===== config.mk =====
export PLATFORM = ihp-sg13g2
export DESIGN_NAME = qft4_sequencer_flat
export DESIGN_NICKNAME = d
export VERILOG_FILES = /design/src/rtl/qft4_sequencer_pkg.sv /design/src/rtl/qft4_sequencer_if.sv /design/src/rtl/qft4_twiddle_rom.sv /design/src/rtl/qft4_sequencer.sv /design/src/flat_wrapper.sv
export SDC_FILE = /design/constraint.sdc
export NUM_CORES = 1
export LEC_CHECK = 0
export ABC_AREA = 1
export BUFFER_PORTS_ARGS = -buffer_cell sg13g2_buf_2
export CORE_ASPECT_RATIO = 0.6
export CORE_UTILIZATION = 53
export DETAILED_ROUTE_END_ITERATION = 7
export GPL_TIMING_DRIVEN = 0
export PLACE_DENSITY = 0.82
export SETUP_SLACK_MARGIN = 0.2
export SLEW_MARGIN = 20
export SYNTH_ARGS = -nofsm -noshare
export SYNTH_HDL_FRONTEND = slang
export SYNTH_HIERARCHICAL = 1
export SYNTH_SLANG_ARGS = --single-unit

===== constraint.sdc =====
create_clock -name clk -period 1.3 [get_ports clk]
set_input_delay 0.065 -clock clk [delete_from_list [all_inputs] [get_ports clk]]
set_output_delay 0.065 -clock clk [all_outputs]
set_load 0.01 [all_outputs]

===== src/rtl/qft4_sequencer_pkg.sv =====
// Shared constants, types and the twiddle-index helper for the 4-point QFT sequencer.
package qft4_sequencer_pkg;

  localparam int unsigned N     = 4;
  localparam int unsigned AMP_W = 8;
  localparam int unsigned TW_W  = 12;
  localparam int unsigned RES_W = 13;

  typedef logic signed [AMP_W-1:0] amp_t;
  typedef logic signed [TW_W-1:0]  tw_t;
  typedef logic signed [RES_W-1:0] res_t;

  // Unity in Q1.10.
  localparam tw_t TW_ONE = 12'sd1024;

  typedef enum logic [1:0] {
    StIdle = 2'd0,
    StRun  = 2'd1,
    StOut  = 2'd2
  } state_e;

  // Twiddle exponent m = (j*k) mod 4; the 2-bit result width does the modulo.
  function automatic logic [1:0] tw_index(input logic [1:0] k, input logic [1:0] j);
    logic [1:0] m;
    m = k * j;
    return m;
  endfunction

endpackage


===== src/rtl/qft4_sequencer_if.sv =====
// Bundle of the vector input, datapath and result output signals of the QFT sequencer.
// The inverse input exists only when QFT_INVERSE_EN is defined.
interface qft4_sequencer_if;
  import qft4_sequencer_pkg::*;

  logic in_valid;
  logic in_ready;
  amp_t in_r0, in_r1, in_r2, in_r3;
  amp_t in_i0, in_i1, in_i2, in_i3;
`ifdef QFT_INVERSE_EN
  logic inverse;
`endif

  amp_t dp_r0, dp_r1, dp_r2, dp_r3;
  amp_t dp_i0, dp_i1, dp_i2, dp_i3;
  tw_t  dp_cos0, dp_cos1, dp_cos2, dp_cos3;
  tw_t  dp_sin0, dp_sin1, dp_sin2, dp_sin3;
  res_t dp_out_r, dp_out_i;

  logic       out_valid;
  logic       out_ready;
  res_t       out_r, out_i;
  logic [1:0] out_idx;
  logic       busy;

  // Environment side: vector source, datapath and result sink.
  modport master (
    output in_valid, in_r0, in_r1, in_r2, in_r3, in_i0, in_i1, in_i2, in_i3,
`ifdef QFT_INVERSE_EN
    output inverse,
`endif
    input  in_ready,
    input  dp_r0, dp_r1, dp_r2, dp_r3, dp_i0, dp_i1, dp_i2, dp_i3,
    input  dp_cos0, dp_cos1, dp_cos2, dp_cos3, dp_sin0, dp_sin1, dp_sin2, dp_sin3,
    output dp_out_r, dp_out_i,
    input  out_valid, out_r, out_i, out_idx, busy,
    output out_ready
  );

  // Sequencer side.
  modport slave (
    input  in_valid, in_r0, in_r1, in_r2, in_r3, in_i0, in_i1, in_i2, in_i3,
`ifdef QFT_INVERSE_EN
    input  inverse,
`endif
    output in_ready,
    output dp_r0, dp_r1, dp_r2, dp_r3, dp_i0, dp_i1, dp_i2, dp_i3,
    output dp_cos0, dp_cos1, dp_cos2, dp_cos3, dp_sin0, dp_sin1, dp_sin2, dp_sin3,
    input  dp_out_r, dp_out_i,
    output out_valid, out_r, out_i, out_idx, busy,
    input  out_ready
  );

endinterface


===== src/rtl/qft4_twiddle_rom.sv =====
// Combinational twiddle lookup for one column j of the 4-point QFT: (k, j, inverse) -> (cos, sin).
module qft4_twiddle_rom
  import qft4_sequencer_pkg::*;
(
  input  logic [1:0] k_i,
  input  logic [1:0] j_i,
  input  logic       inverse_i,
  output tw_t        cos_o,
  output tw_t        sin_o
);

  logic [1:0] m;
  tw_t        sin_fwd;

  always_comb begin
    m       = tw_index(k_i, j_i);
    cos_o   = '0;
    sin_fwd = '0;
    unique case (m)
      2'd0:    cos_o   = TW_ONE;
      2'd1:    sin_fwd = TW_ONE;
      2'd2:    cos_o   = -TW_ONE;
      2'd3:    sin_fwd = -TW_ONE;
      default: cos_o   = '0;
    endcase
    // Conjugate twiddles give the inverse transform.
    sin_o = inverse_i ? -sin_fwd : sin_fwd;
  end

endmodule


===== src/rtl/qft4_sequencer.sv =====
// 4-point QFT sequencer: load vector, step twiddle rows k=0..3 capturing results, stream them out.
// Optional QFT_INVERSE_EN adds an inverse input latched with the vector.
module qft4_sequencer
  import qft4_sequencer_pkg::*;
(
  input logic             clk,
  input logic             rst_n,
  qft4_sequencer_if.slave bus
);

  state_e     state_q, state_d;
  logic [1:0] k_q, k_d;
  logic [1:0] p_q, p_d;

  amp_t vec_r_q [N];
  amp_t vec_i_q [N];
  res_t buf_r_q [N];
  res_t buf_i_q [N];

  amp_t in_r_w [N];
  amp_t in_i_w [N];
  tw_t  rom_cos [N];
  tw_t  rom_sin [N];
  tw_t  tw_cos [N];
  tw_t  tw_sin [N];

  logic load, capture, inv_w;

  assign in_r_w = '{bus.in_r0, bus.in_r1, bus.in_r2, bus.in_r3};
  assign in_i_w = '{bus.in_i0, bus.in_i1, bus.in_i2, bus.in_i3};

`ifdef QFT_INVERSE_EN
  logic inv_q;

  always_ff @(posedge clk or negedge rst_n) begin
    if (!rst_n) begin
      inv_q <= 1'b0;
    end else if (load) begin
      inv_q <= bus.inverse;
    end
  end

  assign inv_w = inv_q;
`else
  assign inv_w = 1'b0;
`endif

  for (genvar j = 0; j < N; j++) begin : g_tw
    qft4_twiddle_rom u_rom (
      .k_i       (k_q),
      .j_i       (2'(j)),
      .inverse_i (inv_w),
      .cos_o     (rom_cos[j]),
      .sin_o     (rom_sin[j])
    );
  end

  // State register
  always_ff @(posedge clk or negedge rst_n) begin
    if (!rst_n) begin
      state_q <= StIdle;
      k_q     <= 2'd0;
      p_q     <= 2'd0;
    end else begin
      state_q <= state_d;
      k_q     <= k_d;
      p_q     <= p_d;
    end
  end

  // Next-state logic
  always_comb begin
    state_d = state_q;
    k_d     = k_q;
    p_d     = p_q;
    unique case (state_q)
      StIdle: begin
        if (bus.in_valid) begin
          state_d = StRun;
          k_d     = 2'd0;
        end
      end
      StRun: begin
        k_d = k_q + 2'd1;
        if (k_q == 2'd3) begin
          state_d = StOut;
          p_d     = 2'd0;
        end
      end
      StOut: begin
        if (bus.out_ready) begin
          p_d = p_q + 2'd1;
          if (p_q == 2'd3) begin
            state_d = StIdle;
          end
        end
      end
      default: state_d = StIdle;
    endcase
  end

  // Output logic
  always_comb begin
    load          = 1'b0;
    capture       = 1'b0;
    bus.in_ready  = 1'b0;
    bus.out_valid = 1'b0;
    bus.out_r     = '0;
    bus.out_i     = '0;
    for (int unsigned j = 0; j < N; j++) begin
      tw_cos[j] = '0;
      tw_sin[j] = '0;
    end
    unique case (state_q)
      StIdle: begin
        bus.in_ready = 1'b1;
        load         = bus.in_valid;
      end
      StRun: begin
        capture = 1'b1;
        for (int unsigned j = 0; j < N; j++) begin
          tw_cos[j] = rom_cos[j];
          tw_sin[j] = rom_sin[j];
        end
      end
      StOut: begin
        bus.out_valid = 1'b1;
        bus.out_r     = buf_r_q[p_q];
        bus.out_i     = buf_i_q[p_q];
      end
      default: bus.in_ready = 1'b0;
    endcase
  end

  assign bus.busy    = (state_q != StIdle);
  assign bus.out_idx = p_q;

  // Vector and result storage; cleared by reset so an aborted run leaves nothing behind.
  always_ff @(posedge clk or negedge rst_n) begin
    if (!rst_n) begin
      for (int unsigned j = 0; j < N; j++) begin
        vec_r_q[j] <= '0;
        vec_i_q[j] <= '0;
        buf_r_q[j] <= '0;
        buf_i_q[j] <= '0;
      end
    end else begin
      if (load) begin
        vec_r_q <= in_r_w;
        vec_i_q <= in_i_w;
      end
      if (capture) begin
        buf_r_q[k_q] <= bus.dp_out_r;
        buf_i_q[k_q] <= bus.dp_out_i;
      end
    end
  end

  assign bus.dp_r0   = vec_r_q[0];
  assign bus.dp_r1   = vec_r_q[1];
  assign bus.dp_r2   = vec_r_q[2];
  assign bus.dp_r3   = vec_r_q[3];
  assign bus.dp_i0   = vec_i_q[0];
  assign bus.dp_i1   = vec_i_q[1];
  assign bus.dp_i2   = vec_i_q[2];
  assign bus.dp_i3   = vec_i_q[3];
  assign bus.dp_cos0 = tw_cos[0];
  assign bus.dp_cos1 = tw_cos[1];
  assign bus.dp_cos2 = tw_cos[2];
  assign bus.dp_cos3 = tw_cos[3];
  assign bus.dp_sin0 = tw_sin[0];
  assign bus.dp_sin1 = tw_sin[1];
  assign bus.dp_sin2 = tw_sin[2];
  assign bus.dp_sin3 = tw_sin[3];

endmodule


===== src/flat_wrapper.sv =====
// flat-port wrapper written by rule: the top's interface ports become plain ports
module qft4_sequencer_flat import qft4_sequencer_pkg::*;
  (clk, rst_n, bus_in_valid, bus_in_r0, bus_in_r1, bus_in_r2, bus_in_r3, bus_in_i0, bus_in_i1, bus_in_i2, bus_in_i3, bus_in_ready, bus_dp_r0, bus_dp_r1, bus_dp_r2, bus_dp_r3, bus_dp_i0, bus_dp_i1, bus_dp_i2, bus_dp_i3, bus_dp_cos0, bus_dp_cos1, bus_dp_cos2, bus_dp_cos3, bus_dp_sin0, bus_dp_sin1, bus_dp_sin2, bus_dp_sin3, bus_dp_out_r, bus_dp_out_i, bus_out_valid, bus_out_r, bus_out_i, bus_out_idx, bus_busy, bus_out_ready);
  qft4_sequencer_if bus_i ();
  input logic clk;
  input logic rst_n;
  input wire logic [$bits(bus_i.in_valid)-1:0] bus_in_valid;
  input wire logic [$bits(bus_i.in_r0)-1:0] bus_in_r0;
  input wire logic [$bits(bus_i.in_r1)-1:0] bus_in_r1;
  input wire logic [$bits(bus_i.in_r2)-1:0] bus_in_r2;
  input wire logic [$bits(bus_i.in_r3)-1:0] bus_in_r3;
  input wire logic [$bits(bus_i.in_i0)-1:0] bus_in_i0;
  input wire logic [$bits(bus_i.in_i1)-1:0] bus_in_i1;
  input wire logic [$bits(bus_i.in_i2)-1:0] bus_in_i2;
  input wire logic [$bits(bus_i.in_i3)-1:0] bus_in_i3;
  output wire logic [$bits(bus_i.in_ready)-1:0] bus_in_ready;
  output wire logic [$bits(bus_i.dp_r0)-1:0] bus_dp_r0;
  output wire logic [$bits(bus_i.dp_r1)-1:0] bus_dp_r1;
  output wire logic [$bits(bus_i.dp_r2)-1:0] bus_dp_r2;
  output wire logic [$bits(bus_i.dp_r3)-1:0] bus_dp_r3;
  output wire logic [$bits(bus_i.dp_i0)-1:0] bus_dp_i0;
  output wire logic [$bits(bus_i.dp_i1)-1:0] bus_dp_i1;
  output wire logic [$bits(bus_i.dp_i2)-1:0] bus_dp_i2;
  output wire logic [$bits(bus_i.dp_i3)-1:0] bus_dp_i3;
  output wire logic [$bits(bus_i.dp_cos0)-1:0] bus_dp_cos0;
  output wire logic [$bits(bus_i.dp_cos1)-1:0] bus_dp_cos1;
  output wire logic [$bits(bus_i.dp_cos2)-1:0] bus_dp_cos2;
  output wire logic [$bits(bus_i.dp_cos3)-1:0] bus_dp_cos3;
  output wire logic [$bits(bus_i.dp_sin0)-1:0] bus_dp_sin0;
  output wire logic [$bits(bus_i.dp_sin1)-1:0] bus_dp_sin1;
  output wire logic [$bits(bus_i.dp_sin2)-1:0] bus_dp_sin2;
  output wire logic [$bits(bus_i.dp_sin3)-1:0] bus_dp_sin3;
  input wire logic [$bits(bus_i.dp_out_r)-1:0] bus_dp_out_r;
  input wire logic [$bits(bus_i.dp_out_i)-1:0] bus_dp_out_i;
  output wire logic [$bits(bus_i.out_valid)-1:0] bus_out_valid;
  output wire logic [$bits(bus_i.out_r)-1:0] bus_out_r;
  output wire logic [$bits(bus_i.out_i)-1:0] bus_out_i;
  output wire logic [$bits(bus_i.out_idx)-1:0] bus_out_idx;
  output wire logic [$bits(bus_i.busy)-1:0] bus_busy;
  input wire logic [$bits(bus_i.out_ready)-1:0] bus_out_ready;
  assign bus_i.in_valid = bus_in_valid;
  assign bus_i.in_r0 = bus_in_r0;
  assign bus_i.in_r1 = bus_in_r1;
  assign bus_i.in_r2 = bus_in_r2;
  assign bus_i.in_r3 = bus_in_r3;
  assign bus_i.in_i0 = bus_in_i0;
  assign bus_i.in_i1 = bus_in_i1;
  assign bus_i.in_i2 = bus_in_i2;
  assign bus_i.in_i3 = bus_in_i3;
  assign bus_in_ready = bus_i.in_ready;
  assign bus_dp_r0 = bus_i.dp_r0;
  assign bus_dp_r1 = bus_i.dp_r1;
  assign bus_dp_r2 = bus_i.dp_r2;
  assign bus_dp_r3 = bus_i.dp_r3;
  assign bus_dp_i0 = bus_i.dp_i0;
  assign bus_dp_i1 = bus_i.dp_i1;
  assign bus_dp_i2 = bus_i.dp_i2;
  assign bus_dp_i3 = bus_i.dp_i3;
  assign bus_dp_cos0 = bus_i.dp_cos0;
  assign bus_dp_cos1 = bus_i.dp_cos1;
  assign bus_dp_cos2 = bus_i.dp_cos2;
  assign bus_dp_cos3 = bus_i.dp_cos3;
  assign bus_dp_sin0 = bus_i.dp_sin0;
  assign bus_dp_sin1 = bus_i.dp_sin1;
  assign bus_dp_sin2 = bus_i.dp_sin2;
  assign bus_dp_sin3 = bus_i.dp_sin3;
  assign bus_i.dp_out_r = bus_dp_out_r;
  assign bus_i.dp_out_i = bus_dp_out_i;
  assign bus_out_valid = bus_i.out_valid;
  assign bus_out_r = bus_i.out_r;
  assign bus_out_i = bus_i.out_i;
  assign bus_out_idx = bus_i.out_idx;
  assign bus_busy = bus_i.busy;
  assign bus_i.out_ready = bus_out_ready;
  qft4_sequencer u_core (.clk(clk), .rst_n(rst_n), .bus(bus_i));
endmodule

### After elaboration in Yosys (flattened, before gate mapping)

Cells that the tools add are included.

| storage, ports and cells | value |
|---|---|
| register bits after elaboration | 174 |
| input bits | 94 |
| word-level logic and storage cells | 84 |

| cells by class | value |
|---|---|
| $add $sub $neg | 2 |
| multiply operators | 1 |
| order comparisons | 3 |
| equal/unequal tests | 13 |
| multiplexer cells | 33 |
| bitwise logic cells | 2 |
| reductions and logical operators | 11 |

Operator list:

| kind | number |
|---|---|
| 12-bit one-hot mux with 2 select lines | 5 |
| 52-bit bitwise mux | 2 |
| 13-bit two-way mux | 7 |
| 13-bit binary-select mux with 2-bit select | 2 |
| 47-bit two-way mux | 1 |
| 36-bit two-way mux | 1 |
| 13-bit demux with 2-bit select | 1 |
| 2-bit two-way mux | 7 |
| 2-bit equality test (second input constant) | 6 |
| 2-bit zero test | 4 |
| 2-bit one-hot mux with 2 select lines | 2 |
| 2-bit by 1-bit equality test with 1-bit output (second input constant) | 3 |
| 3-bit >= comparator (second input constant) | 2 |
| 2-bit inverter with 3-bit output | 2 |
| 2-bit one-hot mux with 3 select lines | 1 |
| 2-bit nonzero test | 3 |
| 2-bit by 1-bit adder with 2-bit output (second input constant) | 2 |
| 1-bit two-way mux | 4 |
| 2-bit by 1-bit != test with 1-bit output (second input constant) | 2 |
| 2-bit != test (second input constant) | 2 |
| 4-bit AND reduction | 1 |
| 3-bit by 1-bit < comparator with 1-bit output (second input constant) | 1 |
| 3-bit AND reduction | 1 |
| 2-bit by 1-bit multiplier with 2-bit output (second input constant) | 1 |
| other kinds (2) | 2 |

### Depth between registers and ports, before layout

Gate-level depths: netlist of run 1.

| logic depth | value |
|---|---|
| depth after elaboration | 6 |
| gate-level depth with buffers | 10 |
| gate-level depth less buffers | 7 |

### Hierarchy

Netlist of run 1, hierarchy kept.

By module, submodules not included:

| module | instances | cells an instance | area an instance (um2) |
|---|---|---|---|
| qft4_sequencer | 1 | 844 | 14883.3 |
| qft4_twiddle_rom | 4 | 35 | 283.0 |

### Worst setup path after synthesis of run 1

Ideal clock, no wire load.

| path | value |
|---|---|
| kind | register -> register |
| start point | register u_core.k_q[0] |
| end point | register u_core/buf_i_q[10] (netlist bit) |
| library setup time | 128 ps |
| arrival | 786 ps |
| data required time | 1172 ps |
| setup slack | 386 ps |
| cell stages (with the launch flop) | 7 |
| period minus slack after synthesis | 914 ps |
| path through | dfrbpq_1 -> nand2_1 -> inv_1 -> nand2_1 -> buf_2 -> buf_2 -> o21ai_1 |

| on the way | value |
|---|---|
| cells in the longest elaborated chain, start to end | 6 |
| elaborated cells on any way between the ends | 7 |
| classes of those cells | order compare: 2; mux: 3; bitwise: 1; reduce/logical: 1 |

Ends and longest elaborated chain:

| what | RTL line | RTL |
|---|---|---|
| start, declared | qft4_sequencer.sv:12 | `logic [1:0] k_q, k_d;` |
| start signal, assigned | qft4_sequencer.sv:66 | `k_q <= k_d;` |
| 2-bit inverter with 3-bit output (implied by the code) * | qft4_sequencer.sv:154 | `buf_i_q[k_q] <= bus.dp_out_i;` |
| 3-bit >= comparator (implied by the code) / 3-bit by 1-bit < comparator with 1-bit output (equally long branches) | qft4_sequencer.sv:154 |  |
| 1-bit logical AND (implied by the code) | qft4_sequencer.sv:154 |  |
| 13-bit two-way mux (implied by the code) | qft4_sequencer.sv:154 |  |
| 13-bit demux with 2-bit select * | qft4_sequencer.sv:154 |  |
| 52-bit bitwise mux * | qft4_sequencer.sv:154 |  |
| end signal, assigned by index | qft4_sequencer.sv:154 |  |
| end, declared | qft4_sequencer.sv:18 | `res_t buf_i_q [N];` |

Mark *: on every way between the ends. The rest lies on a longest branch, timed or not.
A chain may end at the register's enable or synchronous reset.

### Final worst setup path of run 1

| path | value |
|---|---|
| start point | register u_core.p_q[0], in the netlist u_core/bus.out_idx[0] |
| end point | output bus_out_r[0] |

| on the way | value |
|---|---|
| cells in the longest elaborated chain, start to end | 5 |

Ends and longest elaborated chain:

| what | RTL line | RTL |
|---|---|---|
| start, declared | qft4_sequencer.sv:13 | `logic [1:0] p_q, p_d;` |
| start signal, assigned | qft4_sequencer.sv:67 | `p_q <= p_d;` |
| 2-bit inverter with 3-bit output (implied by the code) | qft4_sequencer.sv:128 | `bus.out_r = buf_r_q[p_q];` |
| 13-bit binary-select mux with 2-bit select | qft4_sequencer.sv:128 |  |
| 13-bit two-way mux (implied by the code) (2 in series) | qft4_sequencer.sv:128 |  |
| 13-bit two-way mux | qft4_sequencer.sv:114 | `unique case (state_q)` |
| end, declared | flat_wrapper.sv:36 | `output wire logic [$bits(bus_i.out_r)-1:0] bus_out_r;` |

Every way passes these cells. The select of a mux whose other input is x is not followed.

==> results.toml, run 1 <==
[routing]
vias_per_cell = 6.78
wl_metal3_mm = 25.0
drt_iter0_drc = 1418
drc = 0
drt-metal2-wl_mm = 32.5
dr.pass1.iters = 5
vias = 11000
wl_metal4_mm = 10.6
routed_wl_mm = 68.7
ant_nets = 0
wl_per_cell_um = 42.2

[place]
portBuffers = 199
gp_congestion = 0.618
dpl.hpwl_mm = 32.1
placedInstanceArea_um2 = 19100
place_ws_ps = -428

[worst_setup_path]
arrival_ps = 1470
cp_slowest_cell = "dfrbpq_2"
end_kind = "output pin"
path_max_fanout = 8
cp_top_family = "buffers and inverters"
cp_num_buf_inv = 7
worstSetupPathType = "reg -> out"
critical_path.max_stage_delay_ps = 200
cp.required_ps = 1240
cp_cell_sequence = "buf_8 > buf_16 > inv_8 > buf_16 > buf_1 > buf_2 > nor2_2 > nor3_2 > nor2b_1 > a21oi_2 > buf_2"
crit_path_start_kind = "flop"

[global_routing]
grt_pass1_vias = 9761
grt_start_max_net_pins = 17
grt_pass1_wl_mm = 82.0
track_usage_pct = 16.7
antenna_found_initial = 0
grt.overflow.total = 0

[sta]
slew_violations = 0
tightest_slew_ps = 369
hold_viol = 0
rsz0062_at_grt = "true"
worst_slack_ps = -235
fin_crit_ps = 1540
setup-violations-final = 97
fin_skew_ps = 14.5
drv_fanout = 1
relSlewSlack_pct = 85.3
timing.final.crit_share_pct = 118
whs_ps = 68.1
clock.fmax_ghz = 0.651

[outcome]
status = "finished with violations"
violations = "fanout limit, setup timing"

[synth]
avgSynthCellArea_um2 = 16.3
yosysWarnings = 8
syn_area_um2 = 16000
synth_seq_cells = 174
ys_types = 23
synthCells = 984
seq_area_frac_synth_pct = 53.2

[clock_network]
cts_sinks = 174
numCtsBuffers = 49
cts.htree.levels = 5
cts_tree = "built"
clk-insertion-delay-late_ps = 390
cts_root_buf = "buf_8"
clk_path_buf_depth = 3
clkSlewWorstSetupHoldPaths_ps = 30

[final_layout]
layout-drive-gt1-share_pct = 36.7
antennaDiodeCount = 0
fin_nets = 1709
area_growth_pct = 71.1
post-route-util_pct = 92.4
design_area_um2 = 27400

[floorplan]
row_count = 35
die_w_um = 259
taps = 0
io_pins = 285
initial_utilization_pct = 54.0
die_h_um = 170
core_um2 = 29700
die_area_um2 = 44000

[pwr]
powerDensity_nw_per_um2 = 1230
p_total_uw = 33800
cellLeakagePower_uw = 0.541
ir_drop_mv = 22.8

[hold_path]
hold_path.class = "in -> reg"

[run]
drv_cap = 0
## cells by family (layout without fill, tap and decap cells)
group	after synthesis	in the layout	share of synthesized area [%]
simple gates	409	409	21.0
buf+inv	185	734	9.97
flops	174	174	53.2
compound gates	146	146	8.33
mux	64	64	7.25
other cells	6	100	0.272
## Yosys cell counts
cell / instances / share of area (%)
a21oi_1: 28 / 1.6
dfrbpq_1: 174 / 53
nor2_2: 2 / 0.14
buf_4: 17 / 1.5
buf_8: 9 / 1.3
nand2_2: 22 / 1.5
mux2_1: 64 / 7.3
nand2_1: 167 / 7.6
tiehi: 1 / 0.045
buf_2: 20 / 1.1
nand3_1: 6 / 0.34
inv_1: 31 / 1.1
a22oi_1: 5 / 0.34
and2_1: 1 / 0.057
nor3_1: 22 / 1.2
buf_1: 93 / 4.2
o21ai_1: 113 / 6.4
nand2b_2: 4 / 0.36
inv_2: 14 / 0.63
inv_4: 1 / 0.068
nor2_1: 64 / 2.9
nor2b_1: 121 / 6.9
tielo: 5 / 0.23
## worst min-delay path, delay by kind of cell
kind | cells | cell delay [ps]
simple gates | 1 | 70
buf+inv | 1 | 70
compound gates | 2 | 190
## through the flow
step	std cells	setup TNS [ps]
after floorplan	1078	0
after global placement	1277	-180680
after detailed placement	1364	-31990
after CTS	1565	-2300
after global routing	1627	-14360
final	1627	-8180
## final cells by class
type | count | area [µm²]
Multi-Input combinational cell | 619 | 6430
Tie cell | 100 | 726
Sequential cell | 174 | 8530
Timing Repair Buffer | 486 | 7500
Fill cell | 559 | 2250
Inverter | 46 | 314
Clock buffer | 49 | 1500
Buffer | 139 | 2330
Clock inverter | 14 | 76.2
## sequential cells by signal (all words and copies together), names as in the netlist
register	count
u_core/bus.dp_r2	8
u_core/bus.dp_i1	8
u_core/bus.dp_i3	8
u_core/bus.dp_r0	8
u_core/state_q	2
u_core/buf_r_q	52
u_core/bus.dp_r1	8
u_core/bus.dp_i2	8
u_core/k_q	2
u_core/bus.out_idx	2
u_core/bus.dp_r3	8
u_core/bus.dp_i0	8
u_core/buf_i_q	52
## placed cells by master, fill, tap and decap left out
cell	count
nor2_2	22
tiehi	6
and2_1	1
nand2b_2	4
nor3_1	4
nor2_1	44
a21oi_2	21
o21ai_1	113
inv_4	2
mux2_1	64
inv_8	2
nand3_1	6
dfrbpq_1	170
buf_8	98
nor2b_1	103
a21oi_1	7
inv_1	41
nor3_2	18
nand2_2	77
tielo	94
dfrbpq_2	4
buf_1	169
nor2b_2	18
nand2_1	112
dlygate4sd3_1	91
inv_2	15
buf_4	5
a22oi_1	5
buf_16	94
buf_2	217
## path summary, 6_finish.rpt
check / startpoint / endpoint / slack [ps] / cells after the start
setup / recovery: u_core/bus.out_idx[0] / bus_out_r[0] / -240 / 11
hold / removal: bus_in_valid / u_core/k_q[0] / 70 / 4
setup reg to reg: u_core/k_q[1] / u_core/buf_i_q[7] / -140 / 9
hold reg to reg: u_core/buf_i_q[0] / u_core/buf_i_q[0] / 290 / 2
max in group asynchronous: rst_n / u_core/buf_r_q[0] / 150 / 6
min in group asynchronous: rst_n / u_core/bus.dp_r3[3] / 290 / 3
## power by group
group          internal (µW)  switching, µW  total [µW]
Combinational           8470           7200       15700
Sequential             10900           1420       12300
Clock                   3690           2110        5800
Total                  23100          10700       33800
## routing by layer
layer | track usage [%] | vias to the layer above | share of wire (%)
Metal5 | 0.0310 | - | 0.82
Metal4 | 2.63 | 47 | 15
Metal3 | 22.7 | 1180 | 36
Metal2 | 44.5 | 5400 | 47
Metal1 | - | 4399 | -
## repair_timing
action	in CTS	in global routing
resized for setup	343	175
endpoints found under the setup margin	195	207
gates cloned	0	0
pin swaps	17	39
hold buffers	91	0
setup buffers	47	62
endpoints found under the hold margin	170	0
Note: power is estimated with default switching activity, not from simulation.
==> run 2, diff against run 1 <==
Settings changed: ABC_AREA 1 to 0, CAP_MARGIN set to 10, PLACE_DENSITY 0.82 to 0.83.
==> results.toml, run 2 <==
[outcome]
status = "finished with violations"
violations = "fanout limit, setup timing"

[synth]
synth_comb_area_leader = "multiplexers"
synth_seq_cells = 174
synth_top_flop_cell = "dfrbpq_1"
synth_largest_area_cell = "dfrbpq_1"
synth_compound_area_share_pct = 0.867
synth.most_common_cell = "dfrbpq_1"
synth.mux.area_fraction_pct = 25.8
synth_common_cells = "174 x dfrbpq_1, 169 x mux2_1, 130 x and2_1"
ys_types = 29
synthXorXnorAreaFrac_pct = 0.740
syn_area_um2 = 15700
yosys.area_share.simple_pct = 9.14
synth_area_leaders = "dfrbpq_1 54%, mux2_1 20%, and2_1 7.5%"
avgSynthCellArea_um2 = 23.0
yosysWarnings = 8
synthCells = 682
seq_area_frac_synth_pct = 54.3
synth_top_area_share_pct = 54.3

[floorplan]
die_w_um = 257
row_count = 34
core_um2 = 28500
io_pins = 285
die_area_um2 = 43300
die_h_um = 168
taps = 0
initial_utilization_pct = 55.1

[final_layout]
antennaDiodeCount = 0
layout-drive-gt1-share_pct = 29.9
top_regs = "u_core/buf_i_q x52, u_core/buf_r_q x52"
area_growth_pct = 60.0
design_area_um2 = 25100
layout_common_cells = "209 x buf_2, 171 x dfrbpq_1, 169 x mux2_1, 155 x buf_1, 127 x and2_1"
final_common_cell = "buf_2"
nFillCells = 692
post-route-util_pct = 88.1
fin_nets = 1371

[clock_network]
clk-insertion-delay-late_ps = 380
cts_tree = "built"
numCtsBuffers = 49
cts_sinks = 174
clk_path_buf_depth = 3
clkSlewWorstSetupHoldPaths_ps = 30
cts_root_buf = "buf_8"
cts.htree.levels = 5

[place]
portBuffers = 199
placedInstanceArea_um2 = 18700
dpl.hpwl_mm = 27.1
gp_congestion = 0.571

[pwr]
ir_drop_mv = 34.1
clkPwrFrac_pct = 17.9
p_total_uw = 31200
swShare_pct = 26.1
p_seq_share_pct = 39.2
powerDensity_nw_per_um2 = 1240
intPower_uw = 23000
cellLeakagePower_uw = 0.559
switchingPower_uw = 8150
pwr-share-comb_pct = 42.9

[sta]
clock.fmax_ghz = 0.674
setup-violations-final = 110
rsz0062_at_grt = "true"
slew_violations = 0
fin_skew_ps = 17.2
worst_slack_ps = -183
drv_fanout = 1
hold_viol = 0
relSlewSlack_pct = 89.3
fin_crit_ps = 1480
whs_ps = 260
tns_ps = -8080
tightest_slew_ps = 269
timing.final.crit_share_pct = 114

[worst_setup_path]
end_kind = "flop"
cp.required_ps = 1540
r2r-end = "u_core/buf_r_q[5]"
reg2reg_from = "u_core/state_q[0]"
worst-r2r-setup-slack_ps = -180
critical_path.max_stage_delay_ps = 200
cp_num_buf_inv = 8
crit_path_start_kind = "flop"
arrival_ps = 1720
cp_cell_sequence = "buf_1 > nor2b_2 > buf_8 > buf_16 > buf_2 > and2_1 > buf_8 > buf_8 > buf_16 > buf_8 > mux2_1"
path_max_fanout = 8
crit_top_cell = "buf_8"
cp_top_family = "buffers and inverters"
worstSetupPathType = "reg -> reg"
cp_slowest_cell = "dfrbpq_2"
worst_r2r_path_depth = 11

[routing]
wl_metal3_mm = 19.3
ant_nets = 0
routed_wl_mm = 50.8
drc = 0
drt_iter0_drc = 454
drt-metal2-wl_mm = 28.1
wl_per_cell_um = 39.4
dr.pass1.iters = 4
vias_per_cell = 6.03
wl_metal4_mm = 3.41
vias = 7768

[global_routing]
grt.overflow.total = 0
grt_start_max_net_pins = 17
grt_pass1_wl_mm = 64.2
grt_pass1_vias = 7599
track_usage_pct = 13.2
antenna_found_initial = 0

[hold_path]
hold_path_end = "u_core/bus.dp_i2[5]"
min-delay-start = "bus_in_i2[5]"
hold_path.class = "in -> reg"
whs_path_depth = 3

[run]
drv_cap = 0
-- run 2: worst min-delay path, cell delays in order --
cell,delay [ps]
dlygate4sd3_1,350
buf_2,70
mux2_1,80
-- run 2: power by group through the flow --
| stage | clock network (µW) | logic (µW) | registers, µW |
|---|---|---|---|
| floorplan | 0 | 5740 | 11900 |
| global placement | 0 | 7860 | 12000 |
| detailed placement | 0 | 8420 | 11900 |
| CTS | 5470 | 11400 | 11900 |
| global route | 5830 | 14000 | 12400 |
| finish | 5590 | 13400 | 12200 |
-- run 2: worst max path at each step --
stage / start / endpoint / slack [ps] / cells after the start
final: u_core/state_q[0] / u_core/buf_r_q[5] / -180 / 11
after global routing: u_core/state_q[0] / u_core/buf_r_q[5] / -250 / 11
after CTS: u_core/state_q[0] / bus_dp_cos3[11] / -30 / 9
after detailed placement: u_core/state_q[0] / u_core/buf_i_q[5] / -650 / 9
after global placement: rst_n / u_core/buf_i_q[1] / -1110 / 1
after floorplan: u_core/k_q[0] / u_core/buf_i_q[30] / 220 / 6
-- run 2: repair_timing --
item                       in CTS  in global routing
hold buffers                   92                  0
setup endpoints to repair     183                203
hold endpoints to repair      173                  0
setup buffers                  55                 27
gates resized for setup       183                 78
pin swaps                      24                  4
-- run 2: area by class of cell --
cell class	instances	area [µm²]	area share, %
inverters	9	68.9	0.275
flip-flops and latches	174	8530	34.0
tie cells	104	755	3.01
clock inverters	14	76.2	0.303
multi-input cells	372	5760	22.9
clock buffers	49	1500	5.99
plain buffers	121	1900	7.55
repair buffers	446	6520	26.0
-- run 2: stage by stage --
stage / worst slack [ps] / std cells
2_1_floorplan: 224 / 780
3_3_place_gp: -1110 / 979
3_5_place_dp: -654 / 1052
4_1_cts: -32.2 / 1262
5_1_grt: -249 / 1289
6_report: -183 / 1289
-- run 2: routing by layer --
metal | GRT usage [%] | up-vias | share of wire, %
Metal3 | 18.6 | 440 | 38
Metal2 | 35.8 | 3810 | 55
Metal4 | 0.321 | 2 | 6.7
Metal5 | 0 | - | 0.018
Metal1 | - | 3516 | -
-- run 2: cell families (layout without fill, tap and decap cells) --
group                     Yosys count  in the layout
and+or+nand+nor                   155            155
other                               6            104
DFF                               174            174
AOI/OAI and AO/OA                  14             14
buffers and inverters             130            639
muxes                             195            195
xor gates and xnor gates            8              8
==> run 3, diff against run 2 <==
Settings changed: CORE_UTILIZATION 53 to 54, PLACE_DENSITY 0.83 to 0.91.
Clock period 1.3 ns to 1.9 ns, I/O delays scaled along.
==> results.toml, run 3 (synthesis results as in run 2) <==
[outcome]
status = "finished with violations"
violations = "fanout limit"

[sta]
rsz0062_at_grt = "false"
relSlewSlack_pct = 86.3
setup-violations-final = 0
fin_crit_ps = 1610
timing.final.crit_share_pct = 84.9
clock.fmax_ghz = 0.620
drv_fanout = 1
fin_skew_ps = 7.47
slew_violations = 0
hold_viol = 0
tightest_slew_ps = 344
whs_ps = 20.2

[global_routing]
track_usage_pct = 12.1
antenna_found_initial = 0
grt_pass1_vias = 7133
grt_pass1_wl_mm = 58.6
grt_start_max_net_pins = 17
grt.overflow.total = 0

[floorplan]
initial_utilization_pct = 55.7
io_pins = 285
die_area_um2 = 42600
core_um2 = 28200
row_count = 34
die_w_um = 255
taps = 0
die_h_um = 167

[worst_setup_path]
reg2reg_from = "u_core/k_q[1]"
cp-startpoint = "u_core/bus.out_idx[0]"
arrival_ps = 1520
worstSetupPathType = "reg -> out"
end_kind = "output pin"
crit_path_start_kind = "flop"
path_max_fanout = 8
cp.required_ps = 1800

[clock_network]
clk-insertion-delay-late_ps = 370
cts_setup_buffers = 0
clkSlewWorstSetupHoldPaths_ps = 30
cts_sinks = 174
numCtsBuffers = 49
cts_tree = "built"
clk_path_buf_depth = 3
cts.htree.levels = 5
cts_root_buf = "buf_8"

[final_layout]
layout-drive-gt1-share_pct = 25.4
area_growth_pct = 39.1
antennaDiodeCount = 0
fin_nets = 1285
final_common_cell = "buf_2"
nFillCells = 1002
top_regs = "u_core/buf_i_q x52, u_core/buf_r_q x52"
seq_area_um2 = 8530
fin_cells = 1203
post-route-util_pct = 77.4
layout_common_cells = "220 x buf_2, 173 x dfrbpq_1, 169 x mux2_1, 143 x buf_1, 130 x and2_1"
multi_input_area_um2 = 5740

[pwr]
ir_drop_mv = 19.4
clkPwrFrac_pct = 20.6
pwr-share-comb_pct = 33.9
p_seq_share_pct = 45.4
cellLeakagePower_uw = 0.630
intPower_uw = 13600
powerDensity_nw_per_um2 = 834
swShare_pct = 25.4
switchingPower_uw = 4630

[routing]
drc = 0
wl_metal3_mm = 16.4
dr.pass1.iters = 4
wl_per_cell_um = 33.3
ant_nets = 0
drt-metal2-wl_mm = 22.3
vias_per_cell = 5.65
vias = 6800
routed_wl_mm = 40.1
wl_metal4_mm = 1.45
drt_iter0_drc = 352

[hold_path]
hold_path.class = "in -> reg"
min-delay-start = "bus_in_valid"

[place]
dpl.hpwl_mm = 27.3
portBuffers = 199
gp_congestion = 0.563
dpl.cell_count = 1050

[run]
drv_cap = 0
==> run 3: routing by layer <==
layer,track usage (%),part of all wire [%],up-vias
Metal5,0,0,-
Metal1,-,-,3341
Metal4,0.245,3.6,0
Metal3,17.7,41,206
Metal2,32.1,56,3253
==> run 3: area by class of cell <==
type,instances,share of cell area (%)
clock inverter,14,0.349
tie,104,3.46
multi-input combinational,372,26.3
timing repair buffer,360,17.6
sequential,174,39.0
clock buffer,49,6.89
buffer,121,6.10
inverter,9,0.233
==> run 3: worst max-delay path, cell delays in order (launching register included) <==
cell and delay, ps:
dfrbpq_1 180, buf_2 80, buf_4 110, buf_2 240, mux4_1 340, and2_1 110
buf_2 100
==> run 3: stage by stage <==
step / setup slack, ps / power (µW) / cell area (µm²) / TNS (ps)
floorplan: 824 / 12100 / 16400 / 0
global placement: -536 / 13500 / 18200 / -76450
detailed placement: -120 / 13900 / 18700 / -1360
CTS: 192 / 17800 / 21800 / 0
global route: 204 / 18900 / 21800 / 0
finish: 288 / 18200 / 21800 / 0
==> run 3: final timing paths <==
kind	endpoint	slack, ps	cells after the start
min in group asynchronous	u_core/buf_r_q[48]	270	3
setup reg to reg	u_core/buf_r_q[0]	290	9
max in group asynchronous	u_core/bus.dp_i0[7]	990	5
hold reg to reg	u_core/bus.dp_r2[3]	310	1
hold / removal	u_core/k_q[1]	20	4
setup / recovery	bus_out_r[8]	290	6
==> run 3: repair_timing <==
action	CTS	global route
gates resized for setup	12	10
hold buffers	89	1
endpoints found under the hold margin	168	4
endpoints found under the setup margin	42	52
==> run 3: power groups by stage <==
stage                     Combinational [µW]  Sequential [µW]  Clock, µW
after floorplan                         3930             8160          0
after global routing                    6570             8400       3940
after detailed placement                5730             8190          0
final                                   6180             8270       3760
after global placement                  5330             8200          0
after CTS                               5920             8180       3720
